===== src/rtl/wb_arbiter2_if.sv =====
// Point-to-point Wishbone classic link used on every side of wb_arbiter2.
// err is raised only by the arbiter towards its masters; the shared slave has no error line.
interface wb_arbiter2_if #(
    parameter int AW = 32,
    parameter int DW = 32
);
    logic            cyc;
    logic            stb;
    logic            we;
    logic [AW-1:0]   adr;
    logic [DW-1:0]   dat_w;
    logic [DW/8-1:0] sel;
    logic [DW-1:0]   dat_r;
    logic            ack;
    logic            err;

    modport master (output cyc, stb, we, adr, dat_w, sel, input dat_r, ack);
    modport slave  (input cyc, stb, we, adr, dat_w, sel, output dat_r, ack, err);
endinterface


===== src/rtl/wb_arbiter2.sv =====
// Round-robin two-master Wishbone classic arbiter holding each grant for the whole cyc window.
// Define WB_ARB_TIMEOUT_EN to build the watchdog that aborts beats the slave never acknowledges.
module wb_arbiter2 #(
    parameter int AW      = 32,
    parameter int DW      = 32,
    parameter int TIMEOUT = 255
) (
    input  logic          wb_clk_i,
    input  logic          wb_reset_ni,
    wb_arbiter2_if.slave  m0,
    wb_arbiter2_if.slave  m1,
    wb_arbiter2_if.master s
);

    typedef enum logic [1:0] {
        IDLE,
        GRANT0,
        GRANT1
`ifdef WB_ARB_TIMEOUT_EN
        , ABORT
`endif
    } state_t;

    state_t state_q, state_d;
    logic   last_q, last_d;
    logic   gnt0, gnt1;

    logic            cyc_mux, stb_mux, we_mux;
    logic [AW-1:0]   adr_mux;
    logic [DW-1:0]   dat_mux;
    logic [DW/8-1:0] sel_mux;

    // A grant only drives the slave while its owner still holds cyc, so the release cycle is quiet.
    assign gnt0 = (state_q == GRANT0) && m0.cyc;
    assign gnt1 = (state_q == GRANT1) && m1.cyc;

    always_comb begin
        cyc_mux = 1'b0;
        stb_mux = 1'b0;
        we_mux  = 1'b0;
        adr_mux = '0;
        dat_mux = '0;
        sel_mux = '0;
        if (gnt0) begin
            cyc_mux = m0.cyc;
            stb_mux = m0.stb;
            we_mux  = m0.we;
            adr_mux = m0.adr;
            dat_mux = m0.dat_w;
            sel_mux = m0.sel;
        end else if (gnt1) begin
            cyc_mux = m1.cyc;
            stb_mux = m1.stb;
            we_mux  = m1.we;
            adr_mux = m1.adr;
            dat_mux = m1.dat_w;
            sel_mux = m1.sel;
        end
    end

    assign s.cyc   = cyc_mux;
    assign s.stb   = stb_mux;
    assign s.we    = we_mux;
    assign s.adr   = adr_mux;
    assign s.dat_w = dat_mux;
    assign s.sel   = sel_mux;

    assign m0.dat_r = s.dat_r;
    assign m1.dat_r = s.dat_r;
    assign m0.ack   = gnt0 && s.ack;
    assign m1.ack   = gnt1 && s.ack;

`ifdef WB_ARB_TIMEOUT_EN
    localparam int            WW      = $clog2(TIMEOUT + 1);
    localparam logic [WW-1:0] WD_LAST = WW'(TIMEOUT - 1);

    logic [WW-1:0] wdog_q, wdog_d;
    logic          stall, expire;

    assign stall  = stb_mux && !s.ack;
    assign expire = stall && (wdog_q == WD_LAST);

    // last already names the aborted master while in ABORT.
    assign m0.err = (state_q == ABORT) && !last_q;
    assign m1.err = (state_q == ABORT) && last_q;
`else
    logic unused_timeout;
    assign unused_timeout = (TIMEOUT > 0);

    assign m0.err = 1'b0;
    assign m1.err = 1'b0;
`endif

    always_comb begin
        state_d = state_q;
        last_d  = last_q;
`ifdef WB_ARB_TIMEOUT_EN
        wdog_d  = '0;
`endif
        case (state_q)
            IDLE: begin
                if (m0.cyc && m1.cyc)
                    state_d = last_q ? GRANT0 : GRANT1;
                else if (m0.cyc)
                    state_d = GRANT0;
                else if (m1.cyc)
                    state_d = GRANT1;
            end
            GRANT0, GRANT1: begin
                if (!(gnt0 || gnt1)) begin
                    state_d = IDLE;
                    last_d  = (state_q == GRANT1);
                end
`ifdef WB_ARB_TIMEOUT_EN
                else if (expire) begin
                    state_d = ABORT;
                    last_d  = (state_q == GRANT1);
                end else if (stall) begin
                    wdog_d = (wdog_q == '1) ? wdog_q : wdog_q + 1'b1;
                end else if (!s.ack) begin
                    wdog_d = wdog_q;
                end
`endif
            end
`ifdef WB_ARB_TIMEOUT_EN
            ABORT: state_d = IDLE;
`endif
            default: state_d = IDLE;
        endcase
    end

    always_ff @(posedge wb_clk_i) begin
        if (!wb_reset_ni) begin
            state_q <= IDLE;
            last_q  <= 1'b1;
`ifdef WB_ARB_TIMEOUT_EN
            wdog_q  <= '0;
`endif
        end else begin
            state_q <= state_d;
            last_q  <= last_d;
`ifdef WB_ARB_TIMEOUT_EN
            wdog_q  <= wdog_d;
`endif
        end
    end

endmodule

===== src/flat_wrapper.sv =====
// flat-port wrapper written by rule: the top's interface ports become plain ports
module wb_arbiter2_flat 
#(
    parameter int AW      = 32,
    parameter int DW      = 32,
    parameter int TIMEOUT = 255
)
  (wb_clk_i, wb_reset_ni, m0_cyc, m0_stb, m0_we, m0_adr, m0_dat_w, m0_sel, m0_dat_r, m0_ack, m0_err, m1_cyc, m1_stb, m1_we, m1_adr, m1_dat_w, m1_sel, m1_dat_r, m1_ack, m1_err, s_cyc, s_stb, s_we, s_adr, s_dat_w, s_sel, s_dat_r, s_ack);
  wb_arbiter2_if #(.AW(AW), .DW(DW)) m0_i ();
  wb_arbiter2_if #(.AW(AW), .DW(DW)) m1_i ();
  wb_arbiter2_if #(.AW(AW), .DW(DW)) s_i ();
  input  logic wb_clk_i;
  input  logic wb_reset_ni;
  input wire logic [$bits(m0_i.cyc)-1:0] m0_cyc;
  input wire logic [$bits(m0_i.stb)-1:0] m0_stb;
  input wire logic [$bits(m0_i.we)-1:0] m0_we;
  input wire logic [$bits(m0_i.adr)-1:0] m0_adr;
  input wire logic [$bits(m0_i.dat_w)-1:0] m0_dat_w;
  input wire logic [$bits(m0_i.sel)-1:0] m0_sel;
  output wire logic [$bits(m0_i.dat_r)-1:0] m0_dat_r;
  output wire logic [$bits(m0_i.ack)-1:0] m0_ack;
  output wire logic [$bits(m0_i.err)-1:0] m0_err;
  input wire logic [$bits(m1_i.cyc)-1:0] m1_cyc;
  input wire logic [$bits(m1_i.stb)-1:0] m1_stb;
  input wire logic [$bits(m1_i.we)-1:0] m1_we;
  input wire logic [$bits(m1_i.adr)-1:0] m1_adr;
  input wire logic [$bits(m1_i.dat_w)-1:0] m1_dat_w;
  input wire logic [$bits(m1_i.sel)-1:0] m1_sel;
  output wire logic [$bits(m1_i.dat_r)-1:0] m1_dat_r;
  output wire logic [$bits(m1_i.ack)-1:0] m1_ack;
  output wire logic [$bits(m1_i.err)-1:0] m1_err;
  output wire logic [$bits(s_i.cyc)-1:0] s_cyc;
  output wire logic [$bits(s_i.stb)-1:0] s_stb;
  output wire logic [$bits(s_i.we)-1:0] s_we;
  output wire logic [$bits(s_i.adr)-1:0] s_adr;
  output wire logic [$bits(s_i.dat_w)-1:0] s_dat_w;
  output wire logic [$bits(s_i.sel)-1:0] s_sel;
  input wire logic [$bits(s_i.dat_r)-1:0] s_dat_r;
  input wire logic [$bits(s_i.ack)-1:0] s_ack;
  assign m0_i.cyc = m0_cyc;
  assign m0_i.stb = m0_stb;
  assign m0_i.we = m0_we;
  assign m0_i.adr = m0_adr;
  assign m0_i.dat_w = m0_dat_w;
  assign m0_i.sel = m0_sel;
  assign m0_dat_r = m0_i.dat_r;
  assign m0_ack = m0_i.ack;
  assign m0_err = m0_i.err;
  assign m1_i.cyc = m1_cyc;
  assign m1_i.stb = m1_stb;
  assign m1_i.we = m1_we;
  assign m1_i.adr = m1_adr;
  assign m1_i.dat_w = m1_dat_w;
  assign m1_i.sel = m1_sel;
  assign m1_dat_r = m1_i.dat_r;
  assign m1_ack = m1_i.ack;
  assign m1_err = m1_i.err;
  assign s_cyc = s_i.cyc;
  assign s_stb = s_i.stb;
  assign s_we = s_i.we;
  assign s_adr = s_i.adr;
  assign s_dat_w = s_i.dat_w;
  assign s_sel = s_i.sel;
  assign s_i.dat_r = s_dat_r;
  assign s_i.ack = s_ack;
  wb_arbiter2 #(.AW(AW), .DW(DW), .TIMEOUT(TIMEOUT)) u_core (.wb_clk_i(wb_clk_i), .wb_reset_ni(wb_reset_ni), .m0(m0_i), .m1(m1_i), .s(s_i));
endmodule

===== config.mk =====
export PLATFORM = ihp-sg13g2
export DESIGN_NAME = wb_arbiter2_flat
export DESIGN_NICKNAME = d
export VERILOG_FILES = /design/src/rtl/wb_arbiter2_if.sv /design/src/rtl/wb_arbiter2.sv /design/src/flat_wrapper.sv
export SDC_FILE = /design/constraint.sdc
export NUM_CORES = 1
export LEC_CHECK = 0
export ABC_AREA = 1
export BUFFER_PORTS_ARGS = -buffer_cell sg13g2_buf_1
export CAP_MARGIN = 20
export CORE_ASPECT_RATIO = 0.8
export CORE_UTILIZATION = 32
export DETAILED_ROUTE_END_ITERATION = 10
export PLACE_DENSITY = 0.89
export SETUP_SLACK_MARGIN = 0.3
export SYNTH_ARGS = -nofsm -noshare
export SYNTH_HDL_FRONTEND = slang
export SYNTH_SLANG_ARGS = --single-unit

===== constraint.sdc =====
create_clock -name wb_clk_i -period 1.1 [get_ports wb_clk_i]
set_input_delay 0.055 -clock wb_clk_i [delete_from_list [all_inputs] [get_ports wb_clk_i]]
set_output_delay 0.055 -clock wb_clk_i [all_outputs]
set_load 0.01 [all_outputs]

# Word level (Yosys, flattened, before mapping)
# Cells that the tools add are included.
[totals] input_bits=177 reg_bits=3 output_inout_bits=139 wordCells=35
[classes] mux=18 reduce_logical=10 eq_ne=4 bitwise=1
[op_table] cell="$mux 32" count=4
[op_table] cell="$mux 2" count=5
[op_table] cell="$mux 4" count=2
[op_table] cell="$mux 1" count=6
[op_table] cell="$logic_and 1x1->1" count=5
[op_table] cell="$ne 4x3->1 const B" count=1
[op_table] cell="$pmux 2 s2" count=1
[op_table] cell="$reduce_and 2->1" count=2
[op_table] cell="$eq 2x1->1 const B" count=1
[op_table] cell="$eq 2x2->1 const B" count=1
[op_table] cell="$logic_not 2->1" count=1
[op_table] cell="$ne 2x2->1 const B" count=1
[op_table] cell="$reduce_or 2->1" count=1
[op_table] cell="$logic_or 1x1->1" count=1
[op_table] cell="$not 1->1" count=1

# Logic depth before layout (Yosys ltp)
# Gate-level depths: netlist (run 1).
[depth] ltp_word=5 mapped_depth=7 depth_no_buf=6

# Worst setup path after synthesis (run 1)
# Ideal clock, no wire load.
[synth_timing] kind="register to register" start="reg u_core.state_q[1]" end="reg u_core.state_q[1]" setup_time_ns=0.128 arrival_time_ns=0.645 period_less_slack_ns=0.773 stages_incl_launch_ff=8 required_ns=0.972 path_buffers=1 slack_ns=0.327 path_cell_list="dfrbpq_1 inv_1 nand3_1 buf_2 nand2_1 nor2b_1 nand2_1 a21oi_1"
[synth_between] elab_chain_cells=5 elab_cells_between_ends=11 classes_between="eq/ne (4); mux (1); reduce/logical (6)"
[synth_rtl] element="start, declared" line_no="wb_arbiter2.sv:24" rtl="state_t state_q, state_d;"
[synth_rtl] element="start signal, assigned" line_no="wb_arbiter2.sv:140" rtl="state_q <= state_d;"
[synth_rtl] element="$eq 2x1->1 / $eq 2x2->1 (equally long branches)" line_no="wb_arbiter2.sv:34, wb_arbiter2.sv:100, wb_arbiter2.sv:35"
[synth_rtl] element="$logic_and 1x1->1, on equally long branches" line_no="wb_arbiter2.sv:34, wb_arbiter2.sv:35"
[synth_rtl] element="$logic_or 1x1->1" line_no="wb_arbiter2.sv:110" rtl="if (!(gnt0 || gnt1)) begin"
[synth_rtl] element="$ne 2x2->1 (no source line)"
[synth_rtl] element="$reduce_and 2->1 (no source line)"
# Several ways; a longest one is shown, not always the timed one.
# A chain may end at the register's enable or synchronous reset.

# Final worst setup path (run 1)
[layout_timing] start="reg u_core.state_q[1]" end="reg u_core.last_q"
[layout_between] elab_chain_cells=5 elab_cells_between_ends=8 classes_between="eq/ne (2); bitwise (1); reduce/logical (5)"
[layout_rtl] element="$eq 2x1->1 / $eq 2x2->1 (equally long branches)"
[layout_rtl] element="$logic_and 1x1->1, on equally long branches" line_no="wb_arbiter2.sv:34, wb_arbiter2.sv:35"
[layout_rtl] element="$logic_or 1x1->1" line_no="wb_arbiter2.sv:110"
[layout_rtl] element="$not 1->1 (no source line)"
[layout_rtl] element="$reduce_and 2->1 (no source line)"
[layout_rtl] element="end signal, assigned" line_no="wb_arbiter2.sv:141" rtl="last_q <= last_d;"
[layout_rtl] element="end, declared" line_no="wb_arbiter2.sv:25" rtl="logic last_q, last_d;"
# Several ways; a longest one is shown, not always the timed one.

==> results.yml, run 1 <==
timing:
  worst_slack_ps: -126.7
  min_period_ps: 1227
  timing.hold.ws_ps: 110.0
  tightest_slew_ps: 168.1
  setup_viol_count_final: 66
  clock_skew_ps: 1.433
  timing.fmax_mhz: 815.2
  drv_fanout: 0
  relSlewSlack: 0.9329
  finalCritPeriodShare: 1.115
  rsz0062_at_grt: "true"
  finalSetupTns_ps: -3718
  finalHoldViolCount: 0
  maxSlewViolCount: 0
route:
  drt_first_pass_iters: 4
  wl_per_cell_um: 24.01
  drtAntennaViolNets: 0
  drtIter0Drc: 125
  wl_um: 12540
  via_count: 2424
  drcViolationCount: 0
  viasPerCell: 4.644
clock_tree:
  numCtsBuffers: 3
  clockBufferDepth: 2
  clock_sinks: 3
  clock_latency_ps: 160
  cts_tree: "done"
  cts_max_level: 1
  clockRootBuffer: "buf_4"
  clk_pin_slew_ps: 30
  hold_buffers: 0
finish:
  syn_to_final_growth_pct: 83.72
  drive_above_1_share: 0.2797
  finalNonFillerCells: 522
  nets: 700
  fin_area_um2: 4913
  fin_util: 0.6083
  fill_cells: 478
  antennaDiodeCount: 0
floorplanning:
  core_area_um2: 8078
  dieWidth_um: 137.2
  die_h_um: 116.8
  initial_core_util: 0.3311
  dieArea_um2: 16020
  ios: 316
  tap-cell-count: 0
  fp-row-count: 21
critical_path:
  reg2reg_from: "u_core.state_q[1]"
  path_class: "flop to flop"
  crit_top_cell: "buf_1"
  critPathSlowestCell: "dfrbpq_2"
  r2r_end: "u_core.last_q"
  arrival_ps: 1260
  cp_slowest_stage_delay_ps: 190
  end_kind: "flop"
  crit_required_ps: 1140
  crit_family: "buffers and inverters"
  path_buf_inv: 10
  start_kind: "flop"
  cp_cell_sequence: "inv_2 -> buf_1 -> buf_1 -> buf_1 -> buf_1 -> buf_1 -> buf_2 -> buf_2 -> buf_2 -> buf_2 -> nand3b_1 -> a21oi_2 -> o21ai_1"
  rr_worst_depth: 13
  crit_path_max_fanout: 3
  rrSetupSlack_ps: -130
pwr:
  switching_share: 0.3615
  pwr-share-comb: 0.698
  p_sw_mw: 0.3672
  pwr-share-clk: 0.141
  total_leakage_power_nw: 241.3
  finalPower_mw: 1.016
  power.internal_mw: 0.6484
  peakVddDrop_v: 0.007642
  seq_power_share: 0.161
  pwr_density_cell_nw_per_um2: 206.7
placement:
  io_buffers: 217
  dpl_cell_area_um2: 3874
  gp_routability_congestion: 0.6266
  pre_cts_slack_ps: 91.28
  placed_cells: 492
  dp_hpwl_um: 10420
flow_run:
  drv_cap: 0
grt:
  grt_pass1_vias: 2422
  antenna_found_initial: 0
  grt_first_pass_wirelength_um: 17570
  grt_max_degree: 9
  track_usage: 0.09788
  grt-ovfl-total: 0
min_path:
  hold_class: "input port to primary output"
  hold_start: "s_dat_r[24]"
  min_to: "m0_dat_r[24]"
  hold_depth: 0
synth:
  ys_warn_count: 1
  postSynthCellCount: 321
  synth_seq_cells: 3
  avgSynthCellArea_um2: 8.332
  ys_seq_area_frac: 0.05495
  syn_area_um2: 2674
  yosysUniqueCellTypes: 17
outcome:
  violations: "setup timing"
  status: "finished with violations"
## registers in the layout (all words and copies together) (netlist names)
signal,count
u_core.state_q,2
u_core.last_q,1
## how the worst max path moves through the flow
stage,start,endpoint,slack [ps],depth (start not counted)
6_report,u_core.state_q[1],u_core.last_q,-130,13
3_3_place_gp,u_core.state_q[0],s_adr[14],150,8
4_1_cts,u_core.state_q[1],s_adr[21],30,7
2_1_floorplan,u_core.state_q[1],u_core.state_q[1],330,7
3_5_place_dp,u_core.state_q[0],s_dat_w[20],90,8
5_1_grt,u_core.state_q[1],u_core.last_q,-170,13
## what timing repair did
item,in CTS,in global routing
resized for setup,121,34
setup buffers,22,4
cloned,0,0
hold endpoints to repair,0,0
setup endpoints to repair,74,76
pin swaps,6,6
## final cells by class
| type | instances | area [um^2] | share of cell area |
|---|---|---|---|
| Multi-Input combinational cell | 159 | 1404 | 0.2858 |
| Timing Repair Buffer | 275 | 2847 | 0.5794 |
| Clock buffer | 3 | 43.55 | 0.008863 |
| Sequential cell | 3 | 150.6 | 0.03065 |
| Tie cell | 5 | 36.29 | 0.007386 |
| Clock inverter | 1 | 5.443 | 0.001108 |
| Inverter | 76 | 426.4 | 0.08678 |
## power by group through the flow
stage / sequential, mW / combinational, mW / clock, mW
finish: 0.164 / 0.709 / 0.144
floorplan: 0.162 / 0.307 / 0
global route: 0.164 / 0.766 / 0.157
CTS: 0.163 / 0.630 / 0.147
detailed placement: 0.163 / 0.483 / 0
global placement: 0.162 / 0.467 / 0
## Yosys cell counts (all sizes together)
library cell,instances,share of area
nand2b,1,0.0034
o21ai,71,0.24
a21oi,4,0.014
nor2,4,0.011
tiehi,1,0.0027
tielo,1,0.0027
inv,76,0.16
buf,81,0.27
nor2b,1,0.0034
nand3b,1,0.0047
nand3,3,0.010
dfrbpq,3,0.055
nand2,74,0.23
## per-layer routing
metal   track usage  up-vias  wire (um)  part of all wire
Metal1            -     1287          -                 -
Metal2       0.2437     1055       6504              0.52
Metal3       0.1576       82       5552              0.44
Metal4     0.001755        0        478             0.038
Metal5            0        -          0                 0
## logic make-up (layout without fill, tap and decap cells)
family / Yosys count / in the layout / share of synthesized area
buffers and inverters: 157 / 355 / 0.4247
and+or+nand+nor: 84 / 84 / 0.2605
AOI/OAI and AO/OA: 75 / 75 / 0.2544
DFF: 3 / 3 / 0.05495
other: 2 / 5 / 0.005427
## cells in the final DEF (no fill, tap or decap)
cell	instances
dfrbpq_2	2
nand2_2	24
buf_16	12
a21oi_2	1
o21ai_1	71
inv_2	1
nor2b_1	1
a21oi_1	3
buf_2	83
nand3_1	3
buf_1	164
buf_4	5
tiehi	3
nor2_2	2
nand2b_1	1
nand3b_1	1
dfrbpq_1	1
inv_4	2
nand2_1	50
buf_8	14
nor2_1	2
inv_1	74
tielo	2
(Power assumes the default switching activity.)
==> run 2: changes to the inputs <==
Settings changed: CORE_ASPECT_RATIO 0.8 to 0.75.
==> run 2 against run 1 <==
Against the previous run:
- the run still ends with setup timing unresolved
- final cell count shrank 0.77%
- fmax grew 8.7%
- die area grew 0.16%
- critical endpoint is now s_cyc
- sequential cell count is the same
- largest cell class unchanged
==> results.yml, run 2 (synthesis results as in run 1) <==
outcome:
  status: "finished with violations"
  violations: "setup timing"
placement:
  io_buffers: 217
  gp_routability_congestion: 0.6099
  placed_cells: 487
  pre_cts_slack_ps: 103.1
  dp_hpwl_um: 10260
route:
  drtAntennaViolNets: 0
  viasPerCell: 4.792
  drt_first_pass_iters: 4
  wl_um: 12260
  drcViolationCount: 0
  via_count: 2482
  drtIter0Drc: 125
  wl_per_cell_um: 23.67
timing:
  setup_viol_count_final: 9
  worst_slack_ps: -28.84
  tightest_slew_ps: 153.0
  maxSlewViolCount: 0
  clock_skew_ps: 0.6860
  timing.fmax_mhz: 885.9
  min_period_ps: 1129
  drv_fanout: 0
  timing.hold.ws_ps: 87.45
  finalHoldViolCount: 0
  finalCritPeriodShare: 1.026
  rsz0062_at_grt: "true"
  relSlewSlack: 0.9390
floorplanning:
  ios: 316
  fp-row-count: 20
  core_area_um2: 7947
  initial_core_util: 0.3365
  dieWidth_um: 140.6
  tap-cell-count: 0
  dieArea_um2: 16050
  die_h_um: 114.2
finish:
  layout_common_cells: "buf_1 (166), buf_2 (79), inv_1 (74), o21ai_1 (71), nand2_1 (45)"
  drive_above_1_share: 0.2799
  fill_cells: 444
  finalNonFillerCells: 518
  top_regs: "u_core.state_q x2, u_core.last_q x1"
  nets: 696
  regMostFlops: "u_core.state_q"
  antennaDiodeCount: 0
  largest_reg_flops: 2
  syn_to_final_growth_pct: 77.68
  mostFrequentLayoutCell: "buf_1"
grt:
  grt_use_metal4: 0.008457
  grt_busiest_layer: "Metal2"
  grt_first_pass_wirelength_um: 17040
  metal2_usage: 0.2389
  antenna_found_initial: 0
  use_metal3: 0.1452
  track_usage: 0.09458
  grt_pass1_vias: 2453
  grt_max_degree: 9
  grt-ovfl-total: 0
clock_tree:
  clockRootBuffer: "buf_4"
  clk_pin_slew_ps: 30
  clockBufferDepth: 2
  numCtsBuffers: 3
  cts_max_level: 1
  clock_latency_ps: 160
  cts_tree: "done"
  clock_sinks: 3
critical_path:
  arrival_ps: 1070
  rr_worst_depth: 12
  rrSetupSlack_ps: -20
  reg2reg_from: "u_core.state_q[1]"
  crit_required_ps: 1040
  path_class: "flop to primary output"
  r2r_end: "u_core.state_q[1]"
  end_kind: "primary output"
  start_kind: "flop"
  crit_path_max_fanout: 4
pwr:
  pwr_density_cell_nw_per_um2: 206.1
  peakVddDrop_v: 0.002595
  finalPower_mw: 0.9792
  total_leakage_power_nw: 243.2
min_path:
  min_to: "u_core.state_q[0]"
  hold_class: "input port to flop"
  hold_start: "wb_reset_ni"
  hold_depth: 3
flow_run:
  drv_cap: 0
## run 2: timing repair
action | in CTS | in global routing
pin swaps | 11 | 16
resized for setup | 118 | 30
setup endpoints to repair | 74 | 76
hold buffers | 0 | 0
setup buffers | 20 | 7
## run 2: layer usage
| layer | part of all wire | wire length [um] |
|---|---|---|
| Metal2 | 0.52 | 6358 |
| Metal3 | 0.43 | 5281 |
| Metal4 | 0.050 | 610 |
| Metal5 | 0.00073 | 9 |
## run 2: area by class of cell
cell class              instances  area [um^2]  area share
multi-input cells             159         1422      0.2994
repair buffers                271         2660      0.5598
flip-flops and latches          3        150.6     0.03169
tie cells                       5        36.29    0.007637
clock inverters                 1        5.443    0.001145
clock buffers                   3        43.55    0.009164
inverters                      76        433.6     0.09126
## run 2: power by group
group	switching, mW	total [mW]	internal [mW]
sequential	0.00634	0.164	0.158
combinational	0.310	0.665	0.355
clock	0.0479	0.150	0.102
total	0.364	0.979	0.615
## run 2: worst max path at each step
stage | slack, ps | depth (start not counted) | startpoint | end
finish | -30 | 10 | u_core.state_q[1] | s_cyc
global route | -80 | 12 | u_core.state_q[1] | u_core.state_q[1]
CTS | 50 | 8 | u_core.state_q[0] | s_dat_w[18]
detailed placement | 100 | 8 | u_core.state_q[0] | s_dat_w[23]
global placement | 160 | 5 | u_core.state_q[0] | s_we
floorplan | 330 | 7 | u_core.state_q[1] | u_core.state_q[1]
## run 2: stage by stage
stage	cell area (um^2)	utilization	TNS (ps)
global placement	3805	0.4788	0
floorplan	2696	-	0
finish	4752	0.5979	-93.83
detailed placement	3805	0.4788	0
global route	4752	0.5979	-2389
CTS	4469	0.5623	0
## run 2: critical path, cell delays in order (launching register included)
cell	delay (ps)
dfrbpq_2	200
inv_2	40
nand3_1	90
buf_4	110
buf_1	70
buf_1	70
buf_1	80
buf_1	70
buf_2	70
nand2_2	40
buf_2	90
==> run 3: changes to the inputs <==
Settings changed: BUFFER_PORTS_ARGS -buffer_cell sg13g2_buf_1 to default, CORE_UTILIZATION 32 to 40, DONT_BUFFER_PORTS from default to 1, PLACE_DENSITY 0.89 to default, PLACE_DENSITY_LB_ADDON from default to 0.05.
Clock period 1.1 ns to 1 ns, I/O delays scaled along.
==> run 3 against run 2 <==
Against the previous run:
- the run now ends clean
- sequential share of layout area grew 1.5 points
- die area fell by 15%
- total power decreased by 14%
- count of clock-buffer cells in the layout unchanged
- critical path depth fell by 3
- core utilization fell by 9.2 points
==> results.yml, run 3 (synthesis results as in run 1) <==
outcome:
  status: "complete, no violations"
placement:
  io_buffers: 0
  pre_cts_slack_ps: 69.91
  dp_hpwl_um: 8070
  dpl_cell_area_um2: 2395
  gp_routability_congestion: 0.6194
critical_path:
  path_class: "flop to primary output"
  crit_top_cell: "inv_4"
  r2r_end: "u_core.state_q[0]"
  start_kind: "flop"
  crit_path_max_fanout: 8
  crit_required_ps: 950
  cp_cell_sequence: "inv_4 -> nand3_1 -> inv_4 -> buf_8 -> buf_16 -> nand2_2 -> o21ai_1"
  cp_slowest_stage_delay_ps: 200
  critPathSlowestCell: "dfrbpq_2"
  rrSetupSlack_ps: 160
  end_kind: "primary output"
  rr_worst_depth: 6
  reg2reg_from: "u_core.state_q[0]"
  arrival_ps: 940
clock_tree:
  numCtsBuffers: 3
  cts_tree: "done"
  cts_max_level: 1
  clockBufferDepth: 2
  clk_pin_slew_ps: 30
  clockRootBuffer: "buf_4"
  clock_sinks: 3
  clock_latency_ps: 150
pwr:
  finalPower_mw: 0.8456
  pwr_density_cell_nw_per_um2: 260.9
  peakVddDrop_v: 0.005161
  total_leakage_power_nw: 222.6
timing:
  clock_skew_ps: 0.6083
  drv_fanout: 0
  worst_slack_ps: 9.096
  tightest_slew_ps: 208.4
  relSlewSlack: 0.9169
  timing.hold.ws_ps: 16.76
  finalHoldViolCount: 0
  setup_viol_count_final: 0
  timing.fmax_mhz: 1009
  finalCritPeriodShare: 0.9909
  min_period_ps: 990.9
  maxSlewViolCount: 0
  rsz0062_at_grt: "true"
finish:
  fin_util: 0.5062
  top_regs: "u_core.state_q x2, u_core.last_q x1"
  regMostFlops: "u_core.state_q"
  antennaDiodeCount: 0
  mostFrequentLayoutCell: "inv_1"
  layout_common_cells: "inv_1 (74), o21ai_1 (71), nand2_2 (50), buf_8 (25), nand2_1 (24)"
  largest_reg_flops: 2
  drive_above_1_share: 0.3356
  nets: 473
  fin_area_um2: 3241
  syn_to_final_growth_pct: 21.17
route:
  drtAntennaViolNets: 0
  wl_um: 9203
  wl_metal3_um: 4191
  via_count: 1592
  drcViolationCount: 0
  drtIter0Drc: 83
  wl_metal4_um: 122
  wl_per_cell_um: 31.20
  drt_first_pass_iters: 4
  metal2Wirelength_um: 4889
  viasPerCell: 5.397
  highest_layer: "Metal4"
floorplanning:
  core_area_um2: 6401
  tap-cell-count: 0
  initial_core_util: 0.4178
  die_h_um: 105.8
  dieArea_um2: 13690
  fp-row-count: 18
  dieWidth_um: 129.4
  ios: 316
min_path:
  min_to: "u_core.state_q[0]"
  hold_depth: 2
  hold_class: "input port to flop"
  hold_start: "m0_cyc"
grt:
  track_usage: 0.08060
  grt_first_pass_wirelength_um: 12270
  grt_max_degree: 9
  antenna_found_initial: 0
  grt_pass1_vias: 1615
  grt-ovfl-total: 0
flow_run:
  drv_cap: 0
-- run 3: critical path, delay by kind of cell, from the launching register on --
family / cells / cell delay (ps)
compound gates: 1 / 90
buf+inv: 4 / 330
flops: 1 / 200
simple gates: 2 / 170
-- run 3: metal layers --
layer,track usage,vias to the layer above
Metal1,-,833
Metal5,0,-
Metal4,0.001744,0
Metal3,0.1325,34
Metal2,0.1953,725
-- run 3: worst max path at each step --
stage                 startpoint  slack (ps)           endpoint
6_report       u_core.state_q[0]           9           s_adr[1]
5_1_grt        u_core.state_q[0]         -70        s_dat_w[21]
4_1_cts        u_core.state_q[0]          20         s_dat_w[0]
3_5_place_dp   u_core.state_q[1]          70          s_adr[19]
3_3_place_gp   u_core.state_q[0]         100              s_stb
2_1_floorplan  u_core.state_q[1]         230  u_core.state_q[1]
-- run 3: final cells by class --
type,instances,area [um^2]
Multi-Input combinational cell,159,1499
Sequential cell,3,150.6
Clock inverter,1,5.443
Tie cell,5,36.29
Clock buffer,3,43.55
Inverter,76,426.4
Fill cell,416,3161
Timing Repair Buffer,48,1080
-- run 3: metrics by stage --
step	setup TNS [ps]	instances
3_3_place_gp	0	275
2_1_floorplan	0	324
3_5_place_dp	0	275
5_1_grt	-2696	295
4_1_cts	0	293
6_report	0	295
-- run 3: what timing repair did --
action                                 CTS  global route
setup buffers                           13             2
hold buffers                             1             0
pin swaps                               14            10
resized for setup                       49            25
setup endpoints to repair               75            75
endpoints found under the hold margin    1             0
-- run 3: power breakdown --
| group | total, mW | internal, mW | switching, mW |
|---|---|---|---|
| registers | 0.180 | 0.174 | 0.00622 |
| clock network | 0.155 | 0.112 | 0.0434 |
| logic | 0.510 | 0.255 | 0.256 |
| total | 0.846 | 0.540 | 0.305 |
